## src/rtl/seg7_pkg.sv

```systemverilog
// Shared constants and types for the six-digit seven-segment scan driver.
// Segment patterns are active-low, bit order {g,f,e,d,c,b,a}.
// Used by seg7_scan_driver and bcd_to_seg7.
package seg7_pkg;

  localparam int NUM_DIGITS = 6;

  // Active-low segment patterns for BCD 0..9
  localparam logic [6:0] SEG_0   = 7'b1000000;
  localparam logic [6:0] SEG_1   = 7'b1111001;
  localparam logic [6:0] SEG_2   = 7'b0100100;
  localparam logic [6:0] SEG_3   = 7'b0110000;
  localparam logic [6:0] SEG_4   = 7'b0011001;
  localparam logic [6:0] SEG_5   = 7'b0010010;
  localparam logic [6:0] SEG_6   = 7'b0000010;
  localparam logic [6:0] SEG_7   = 7'b1111000;
  localparam logic [6:0] SEG_8   = 7'b0000000;
  localparam logic [6:0] SEG_9   = 7'b0010000;
  // All segments dark, and the lone-g mark shown for non-BCD codes
  localparam logic [6:0] SEG_OFF = 7'b1111111;
  localparam logic [6:0] SEG_ERR = 7'b0111111;

  // Digit position 0..5 (0 = seconds units, 5 = hours tens)
  typedef logic [2:0] idx_t;
  typedef logic [3:0] bcd_t;

endpackage

```

## src/rtl/bcd_to_seg7.sv

```systemverilog
// Combinational BCD to active-low seven-segment decoder.
// Latency: 0 cycles (pure logic).
// Codes 10..15 decode to segment g only as a visible error mark.
module bcd_to_seg7
  import seg7_pkg::*;
(
  input  logic [3:0] bcd_i,
  output logic [6:0] seg_o
);

  // Table lookup of the segment pattern for one digit
  always_comb begin
    seg_o = SEG_ERR;
    case (bcd_i)
      4'd0:    seg_o = SEG_0;
      4'd1:    seg_o = SEG_1;
      4'd2:    seg_o = SEG_2;
      4'd3:    seg_o = SEG_3;
      4'd4:    seg_o = SEG_4;
      4'd5:    seg_o = SEG_5;
      4'd6:    seg_o = SEG_6;
      4'd7:    seg_o = SEG_7;
      4'd8:    seg_o = SEG_8;
      4'd9:    seg_o = SEG_9;
      default: seg_o = SEG_ERR;
    endcase
  end

endmodule

```

## src/rtl/seg7_scan_driver.sv

```systemverilog
// Six-digit common-anode multiplexed display driver with per-frame digit snapshot.
// Latency: 1 clk from internal scan state to registered an/seg/dp outputs.
// No backpressure; optional blinking separator dp built when DP_BLINK_EN is defined.
module seg7_scan_driver
  import seg7_pkg::*;
#(
  parameter int SCAN_DIV = 50000
) (
  input  logic       clk,
  input  logic       rst_n,
  input  logic [3:0] s1,
  input  logic [3:0] s2,
  input  logic [3:0] m1,
  input  logic [3:0] m2,
  input  logic [3:0] h1,
  input  logic [3:0] h2,
  input  logic       tick,
  input  logic       blank,
  output logic [5:0] an,
  output logic [6:0] seg,
  output logic       dp
);

  localparam logic [15:0] PCNT_MAX = 16'(SCAN_DIV - 1);
  localparam idx_t        IDX_MAX  = idx_t'(NUM_DIGITS - 1);

  logic [15:0]                pcnt_q, pcnt_d;
  idx_t                       idx_q, idx_d;
  bcd_t [NUM_DIGITS-1:0]      snap_q, snap_d;
  bcd_t [NUM_DIGITS-1:0]      digits_in;
  logic [5:0]                 an_q, an_d;
  logic [6:0]                 seg_q, seg_d;
  logic                       dp_q, dp_d;
  bcd_t                       cur_digit;
  logic [6:0]                 cur_pattern;
  logic                       slot_start;
  logic                       dead_cycle;

  // Element 0 is the seconds units digit, matching an[0]
  assign digits_in  = {h2, h1, m2, m1, s2, s1};
  assign dead_cycle = (pcnt_q == 16'd0);
  assign slot_start = dead_cycle && (idx_q == idx_t'(0));

  // Select the frozen digit for the slot currently being scanned
  always_comb begin
    cur_digit = 4'd0;
    for (int i = 0; i < NUM_DIGITS; i++) begin
      if (idx_q == idx_t'(i)) cur_digit = snap_q[i];
    end
  end

  bcd_to_seg7 u_dec (
    .bcd_i (cur_digit),
    .seg_o (cur_pattern)
  );

  // Prescaler wrap advances the digit index; snapshot taken at the top of each frame
  always_comb begin
    pcnt_d = pcnt_q + 16'd1;
    idx_d  = idx_q;
    snap_d = snap_q;
    if (pcnt_q == PCNT_MAX) begin
      pcnt_d = 16'd0;
      idx_d  = (idx_q == IDX_MAX) ? idx_t'(0) : idx_q + idx_t'(1);
    end
    if (slot_start) snap_d = digits_in;
  end

`ifdef DP_BLINK_EN
  logic blink_q;

  // Separator blink flag flips once per seconds tick
  always_ff @(posedge clk or negedge rst_n) begin
    if (!rst_n) blink_q <= 1'b0;
    else if (tick) blink_q <= ~blink_q;
  end
`else
  logic unused_tick;
  assign unused_tick = tick;
`endif

  // Next output values: anodes dark in dead time or while blanked, seg/dp always track the scan
  always_comb begin
    an_d  = (blank || dead_cycle) ? 6'b111111 : ~(6'b000001 << idx_q);
    seg_d = cur_pattern;
`ifdef DP_BLINK_EN
    dp_d  = ~(blink_q && !dead_cycle &&
              (idx_q == idx_t'(2) || idx_q == idx_t'(4)));
`else
    dp_d  = 1'b1;
`endif
  end

  // Scan state and registered outputs
  always_ff @(posedge clk or negedge rst_n) begin
    if (!rst_n) begin
      pcnt_q <= 16'd0;
      idx_q  <= idx_t'(0);
      snap_q <= '0;
      an_q   <= 6'b111111;
      seg_q  <= SEG_OFF;
      dp_q   <= 1'b1;
    end else begin
      pcnt_q <= pcnt_d;
      idx_q  <= idx_d;
      snap_q <= snap_d;
      an_q   <= an_d;
      seg_q  <= seg_d;
      dp_q   <= dp_d;
    end
  end

  assign an  = an_q;
  assign seg = seg_q;
  assign dp  = dp_q;

endmodule

```

## config.mk

```make
export PLATFORM = asap7
export DESIGN_NAME = seg7_scan_driver
export DESIGN_NICKNAME = d
export VERILOG_FILES = /design/src/rtl/seg7_pkg.sv /design/src/rtl/bcd_to_seg7.sv /design/src/rtl/seg7_scan_driver.sv
export SDC_FILE = /design/constraint.sdc
export NUM_CORES = 1
export LEC_CHECK = 0
export ABC_AREA = 1
export ABC_CLOCK_PERIOD_IN_PS = 264
export BUFFER_PORTS_ARGS = -buffer_cell BUFx2_ASAP7_75t_R
export CAP_MARGIN = 30
export CORE_UTILIZATION = 53
export CORNER = TC
export DETAILED_ROUTE_END_ITERATION = 8
export GPL_ROUTABILITY_DRIVEN = 0
export PLACE_DENSITY = 0.78
export SYNTH_ARGS = -nofsm -noshare
export SYNTH_HDL_FRONTEND = slang
export SYNTH_SLANG_ARGS = --single-unit
```

## constraint.sdc

```tcl
# times in ps, capacitances in fF
create_clock -name clk -period 264 [get_ports clk]
set_clock_uncertainty 15 [all_clocks]
set_input_delay 26.4 -clock clk [delete_from_list [all_inputs] [get_ports clk]]
set_output_delay 26.4 -clock clk [all_outputs]
set_load 2 [all_outputs]
```

Word level (Yosys, flattened, before mapping)
Memories as Yosys holds them, arrays and structs flattened. A register that Yosys moved wholly into a read port is not among the register bits.
Index checks and enable logic that the tools add are counted.
W data, S select, Z words.

word-level totals
  bits in registers = 49
  bits in read-only memories = 112
  input port bits = 28
  memories kept = 1

cells by class
  add/sub/neg operators = 2
  equality and inequality tests = 6
  shift-type cells = 1
  muxes and demuxes = 9
  bitwise gates (word level) = 1
  reduce and logical (&&, ||, !) cells = 5

memories
  memory           depth  width  rd ports  clocked after Yosys merged registers in  wr ports  line               RTL
  (no name shown)  16     7      1         1                                        0         bcd_to_seg7.sv:14  case (bcd_i)

operator list
  operator                 count
  $mux W4                  6
  $add A16 B1 Y16 const B  1
  $eq A16 B16 Y1 const B   1
  $logic_not A16 Y1        1
  $mux W16                 1
  $eq A3 B2 Y1 const B     2
  $eq A3 B3 Y1 const B     2
  $mux W6                  1
  $not A6 Y6               1
  $shl A1 B3 Y6 const A    1
  $add A3 B1 Y3 const B    1
  $eq A3 B1 Y1 const B     1
  $logic_not A3 Y1         1
  $mux W3                  1
  $logic_and A1 B1 Y1      1
  $logic_not A1 Y1         1
  $logic_or A1 B1 Y1       1

Longest topological paths before layout
Gate-level depths: netlist of run 1.

  depth in word-level cells = 7
  depth in mapped cells = 10

Hierarchy
A second synthesis of run 1 with hierarchy kept.

second synthesis, totals
  cell total of the unflattened synthesis = 350
  area, all modules = 50.738 µm²

modules (own cells, without submodules)
  module            times used  cells each  area each (µm²)
  seg7_scan_driver  1           327         48.085
  bcd_to_seg7       1           23          2.654

Worst setup path before layout of run 1
Ideal clock, no wire load.

  path type = reg-to-reg
  start = reg idx_q[1]
  end = reg seg_q[0] (netlist: seg[0])
  library setup time = 23.9 ps
  arrival time = 242.5 ps
  required time = 225.1 ps
  slack = -17.4 ps
  cell stages (with the launch flop) = 10
  path buffers = 1
  period minus slack after synthesis = 281.4 ps
  path through = DFFASRHQNx1 BUFx6f NAND2x2 NOR2x2 NAND2x1 NAND3x1 NOR2x2 NAND2x2 INVx2 XOR2x1

between the ends
  longest elaborated chain between the ends = 7
  elaborated cells between the ends (all ways) = 12

ends and longest elaborated chain
  item                      line                     RTL
  start: declaration        seg7_scan_driver.sv:28   idx_t idx_q, idx_d;
  start signal: assignment  seg7_scan_driver.sv:98   idx_q <= idx_t'(0);
  start signal: assignment  seg7_scan_driver.sv:105  idx_q <= idx_d;
  $logic_not A3 Y1          seg7_scan_driver.sv:48   if (idx_q == idx_t'(i)) cur_digit = snap_q[i];
  $mux W4 (5 in a row)      seg7_scan_driver.sv:48
  $mux W4 *                 seg7_scan_driver.sv:48
  end: declaration          seg7_scan_driver.sv:32   logic [6:0] seg_q, seg_d;

Every way passes the cells marked *; elsewhere a longest branch is shown, timed or not.
A chain may end at the register's enable or synchronous reset.

Worst setup path in the final report of run 1
  start = reg idx_q[0]
  end = reg seg_q[5] (netlist: seg[5])

Same word-level chain as after synthesis.

==> out/metrics.cfg, run 1 <==
[layout]
nets=585
final_cell_mix=BUFx2, INVx1, TIEHIx1, BUFx3, DFFASRHQNx1
postLayoutCoreUtil_pct=78.63
layout_commonest_cell=BUFx2
area_growth_syn_to_layout_pct=44.82
diodes=0
drive_above_1_share_pct=42.47
fill_cells=404

[logic_synthesis]
avgSynthCellArea_um2=0.1416
yosysTopAreaCell=DFFASRHQNx1
yosys_most_used_dff=DFFASRHQNx1
synth_compound_area_share_pct=11.37
yosys.area_share.xor_xnor_pct=3.150
synth_area_leaders=DFFASRHQNx1, NOR2x1, NAND3x1
synthAdderAreaFrac_pct=0
yosysWarnings=1
synthCells=327
ys_seq_area_share_pct=45.86
synth_comb_area_leader=simple AND/OR/NAND/NOR gates
synthArstFlopShare_pct=100.0
synth_top_area_share_pct=45.86
ys_ff_latch=56
yosys.area_share.simple_pct=29.20
syn_area_um2=46.29
yosys.cell_types.count=26

[critical_path]
cp.required_ps=289
reg2reg_to=seg[5]$_DFF_PN1_
crit_arrival_ps=325
slowest_stage=DFFASRHQNx1
crit_fanout=5
critPathLaunchType=register
crit_path_max_incr_delay_ps=75
timing.rr.start=idx_q[0]$_DFFE_PN0P_
r2r_cells=10
crit_path_end_kind=register
path_cells=BUFx3, INVx4, BUFx6f, NOR2x2, NAND2x1, NAND3x1, NOR2x2, OAI21x1, INVx1, OAI21x1
path_class=register to register
crit_buf_inv=4
critical-path-top-delay-family=flip-flops
r2r_setup_slack_ps=-36

[routing]
ant_nets=0
viasPerCell=5.503
wl_um=902
post_drt_wl_per_cell_um=1.441
drc=0
num_vias=3445
dr.first_iter.drc_count=53
drt_first_pass_iters=3

[sta]
max_freq_mhz=3333
finalCritPeriodShare_pct=113.6
setup_viol=47
max_slew_margin_pct=71.18
tightest_slew_ps=92.21
hold_viol_final=0
rsz0062_at_grt=true
maxSlewViolCount=0
worst_slack_ps=-36.00
fin_crit_ps=300.0
fin_setup_tns_ps=-754.2

[clocking]
cts_tree=built
clock_latency_ps=59
clockBufferDepth=2
numClockSinks=56
path_clk_slew_ps=52
h-tree-depth=2
cts_made_buffers=5
cts-root-buf=BUFx2

[floorplanning]
core_area_um2=85.26
num_rows=34
floorplan.initialDensity_pct=54.29
die_w_um=11.35
boundaryPins=42
die_h_um=11.35
die-area_um2=128.7

[min_path]
hold_end=an[0]$_DFF_PN1_
min_path_cells=5
hp-start=blank
hold_class=primary input to register

[global_routing]
grt_start_max_net_pins=32
grt_overflow=0
grt_pass1_wl_mm=1.489
grt_use_total_pct=9.035
grt_pass1_vias=3375

[pwr]
power.density_mw_per_mm2=5642
vdd_drop_max_v=0.002721
p_leak_nw=59.81

[flow_run]
drv_cap=0

[status]
status=finished, violations left
violations=negative setup slack

[placement]
dp_hpwl_um=584.1
io_buffers=39

-- routing by layer --
layer	vias to the layer above	global-route usage [%]	wire, µm
M1	1395	-	-
M7	-	0	0
M6	0	0	0
M3	146	20.18	489
M2	1878	19.13	305
M5	0	2.465	26
M4	26	2.056	79
-- sequential cells by signal, indices dropped and copies added, names as in the netlist --
name    flops
an          6
idx_q       3
pcnt_q     16
seg         7
snap_q     24
-- worst min-delay path, cell delays in order --
cell     delay [ps]
BUFx2            15
BUFx2            18
BUFx2            20
NOR2x2           14
NAND2x1           9
-- layout make-up --
class                   count  area (µm²)  share of cell area, %
clock buffers               8      0.6853                  1.022
inverters                  73       3.324                  4.959
multi-input cells         184       21.74                  32.43
flip-flops and latches     56       21.23                  31.67
well taps                  68       1.983                  2.958
tie cells                  57       2.493                  3.719
repair buffers            180       15.59                  23.25
-- worst max path at each step --
| stage | startpoint | to | depth (start not counted) | slack (ps) |
|---|---|---|---|---|
| finish | idx_q[0]$_DFFE_PN0P_ | seg[5]$_DFF_PN1_ | 10 | -36 |
| global route | idx_q[0]$_DFFE_PN0P_ | seg[3]$_DFF_PN1_ | 10 | -48 |
| CTS | idx_q[2]$_DFFE_PN0P_ | seg[0]$_DFF_PN1_ | 8 | -32 |
| detailed placement | idx_q[2]$_DFFE_PN0P_ | seg[5]$_DFF_PN1_ | 9 | -30 |
| global placement | idx_q[2]$_DFFE_PN0P_ | seg[5]$_DFF_PN1_ | 9 | -25 |
| floorplan | idx_q[1]$_DFFE_PN0P_ | seg[0]$_DFF_PN1_ | 9 | -17 |
-- cell usage after synthesis, types with 2 or more instances --
library cell and number:
AND2x2 7, AND3x1 10, AND4x1 5, AO21x1 27, AOI21x1 2, BUFx2 6, BUFx3 2, BUFx6f 6
DFFASRHQNx1 56, INVx1 69, INVx2 2, NAND2x1 21, NAND2x2 4, NAND3x1 19, NOR2x1 38, NOR2x2 6
NOR3x1 11, OAI21x1 22, XNOR2x2 3, XOR2x2 5
-- cell families after synthesis --
| family | Yosys count |
|---|---|
| compound gates | 52 |
| xor+xnor | 9 |
| buf+inv | 87 |
| flops | 56 |
| other cells | 1 |
| simple gates | 122 |
-- where the power goes --
group	total (mW)	switching, mW	internal [mW]	leakage, nW
Sequential	0.193	0.00381	0.189	9.70
Clock	0.115	0.0756	0.0396	0.716
Combinational	0.0699	0.0374	0.0325	49.4
-- repair_timing --
action / in CTS / in global routing
hold buffers: 63 / 0
setup buffers: 10 / 5
cloned: 3 / 3
pin swaps: 21 / 15
resized for setup: 33 / 12
setup endpoints to repair: 48 / 49
endpoints found under the hold margin: 55 / 0
-- through the flow --
stage                     hold WS, ps  setup WS [ps]  std cells  area, µm²  power (mW)
after floorplan                -15.27         -17.44        383      48.95      0.2329
after global placement          33.62         -25.40        535      57.88      0.2519
after detailed placement        34.02         -29.81        535      57.88      0.2526
after CTS                       4.437         -32.39        619      66.11      0.3764
after global routing            1.934         -47.79        626      67.04      0.3889
final                           4.116         -36.00        626      67.04      0.3782
No activity file was read; power rests on OpenSTA's default activity.
==> inputs of run 2 (changes only) <==
==> constraint.sdc (replaced) <==
# times in ps, capacitances in fF
create_clock -name clk -period 264 [get_ports clk]
set_clock_uncertainty 15 [all_clocks]
set_input_delay 52.8 -clock clk [delete_from_list [all_inputs] [get_ports clk]]
set_output_delay 52.8 -clock clk [all_outputs]
set_load 2 [all_outputs]
==> out/metrics.cfg, run 2 (same netlist as run 1, synthesis figures left out) <==
[layout]
layout_commonest_cell=INVx1
largest_register_ffs=24
final_cell_mix=INVx1, BUFx3, TIEHIx1
postLayoutCoreUtil_pct=74.95
nets=537
top_register=snap_q
area_growth_syn_to_layout_pct=38.05
drive_above_1_share_pct=37.80
diodes=0
stdcell_count=576

[pwr]
p_sw_uw=112.0
seqPwrFrac_pct=55.9
comb_power_share_pct=16.6
vdd_drop_max_v=0.002257
total_power_uw=346.0
p_leak_nw=57.90
switching_share_pct=32.38
clock_power_share_pct=27.5
power.density_mw_per_mm2=5414
p_int_uw=233.9

[sta]
rsz0062_at_grt=true
fin_crit_ps=296.0
setup_viol=39
tightest_slew_ps=125.4
finalCritPeriodShare_pct=112.1
max_slew_margin_pct=60.82
max_freq_mhz=3378
maxSlewViolCount=0
hold_viol_final=0
worst_slack_ps=-32.04

[floorplanning]
floorplan.initialDensity_pct=54.29
die-area_um2=128.7
num_rows=34
boundaryPins=42
core_area_um2=85.26
die_h_um=11.35
die_w_um=11.35

[routing]
m3_length_um=439
wl_m4_um=69
post_drt_wl_per_cell_um=1.398
wl_um=805
viasPerCell=5.490
drt-m2-wl_um=273
num_vias=3162
dr.first_iter.drc_count=72
drc=0
ant_nets=0
drt_first_pass_iters=4

[critical_path]
crit_path_max_incr_delay_ps=84
slowest_stage=DFFASRHQNx1
path_class=register to register
path_cells=BUFx6f, BUFx3, NAND3x1, NAND3x1, NOR2x2, OAI21x1, BUFx3, OAI21x1
crit_path_end_kind=register
critPathLaunchType=register
crit_fanout=5
crit_arrival_ps=322
critical-path-top-delay-family=flip-flops
cp.required_ps=290
crit_buf_inv=3

[clocking]
h-tree-depth=2
clock_latency_ps=60
cts_made_buffers=5
path_clk_slew_ps=49
clockBufferDepth=2
numClockSinks=56
cts_tree=built
cts-root-buf=BUFx2

[flow_run]
drv_cap=0

[global_routing]
grt_overflow=0
grt_pass1_wl_mm=1.297
grt_start_max_net_pins=35
grt_use_total_pct=7.717
grt_pass1_vias=3103

[placement]
place_ws_ps=-31.21
dp_hpwl_um=592.3
placedCellCount=535
io_buffers=39

[min_path]
hold_class=primary input to register

[status]
status=finished, violations left
violations=negative setup slack

-- run 2: layer usage --
| metal | track usage [%] | up-vias | part of all wire [%] |
|---|---|---|---|
| M7 | 0 | - | 0 |
| M6 | 0 | 0 | 0 |
| M5 | 2.099 | 0 | 2.9 |
| M4 | 2.088 | 24 | 8.6 |
| M3 | 16.78 | 153 | 55 |
| M2 | 16.56 | 1693 | 34 |
| M1 | - | 1292 | - |
-- run 2: metrics by stage --
step                      setup TNS (ps)  hold WS, ps  cell area [µm²]
after floorplan                   -181.5        11.13            48.95
after detailed placement          -477.4        57.76            57.82
after global routing              -847.2        4.743            63.90
after global placement            -396.3        55.82            57.82
final                             -490.2        4.848            63.90
after CTS                         -292.1        5.060            60.90
-- run 2: worst register-to-register path, stage by stage, from the launching register on --
cell and delay (ps):
DFFASRHQNx1 84, BUFx6f 32, BUFx3 28, NAND3x1 23, NAND3x1 19, NOR2x2 23, OAI21x1 20, BUFx3 24
OAI21x1 11
-- run 2: timing repair --
| item | in CTS | in global routing |
|---|---|---|
| hold endpoints to repair | 23 | 0 |
| pin swaps | 22 | 23 |
| gates cloned | 2 | 3 |
| setup endpoints to repair | 47 | 49 |
| hold buffers | 11 | 0 |
| setup buffers | 5 | 14 |
| resized for setup | 26 | 27 |
-- run 2: layout make-up --
cell class              instances  area, µm²
clock buffers                   5     0.3645
clock inverters                 1    0.07290
fillers                       412      21.36
inverters                      73      3.368
multi-input cells             183      22.00
flip-flops and latches         56      21.23
well taps                      68      1.983
tie cells                      57      2.493
repair buffers                133      12.39
-- run 2: power by group through the flow --
stage | clock (mW) | sequential, mW | combinational (mW)
after floorplan | 0 | 0.200 | 0.0334
after global placement | 0 | 0.200 | 0.0520
after detailed placement | 0 | 0.200 | 0.0527
after CTS | 0.0943 | 0.193 | 0.0559
after global routing | 0.100 | 0.194 | 0.0614
final | 0.0950 | 0.193 | 0.0575
-- run 2: worst paths after layout --
kind,start,end,slack [ps],cells past startpoint
setup / recovery,idx_q[2]$_DFFE_PN0P_,seg[1]$_DFF_PN1_,-32,8
hold / removal,h2[0],snap_q[20]$_DFFE_PN0P_,5,4
setup reg to reg,idx_q[2]$_DFFE_PN0P_,seg[1]$_DFF_PN1_,-32,8
hold reg to reg,snap_q[16]$_DFFE_PN0P_,snap_q[16]$_DFFE_PN0P_,55,2
max in group asynchronous,rst_n,idx_q[1]$_DFFE_PN0P_,142,3
min in group asynchronous,rst_n,snap_q[5]$_DFFE_PN0P_,7,2
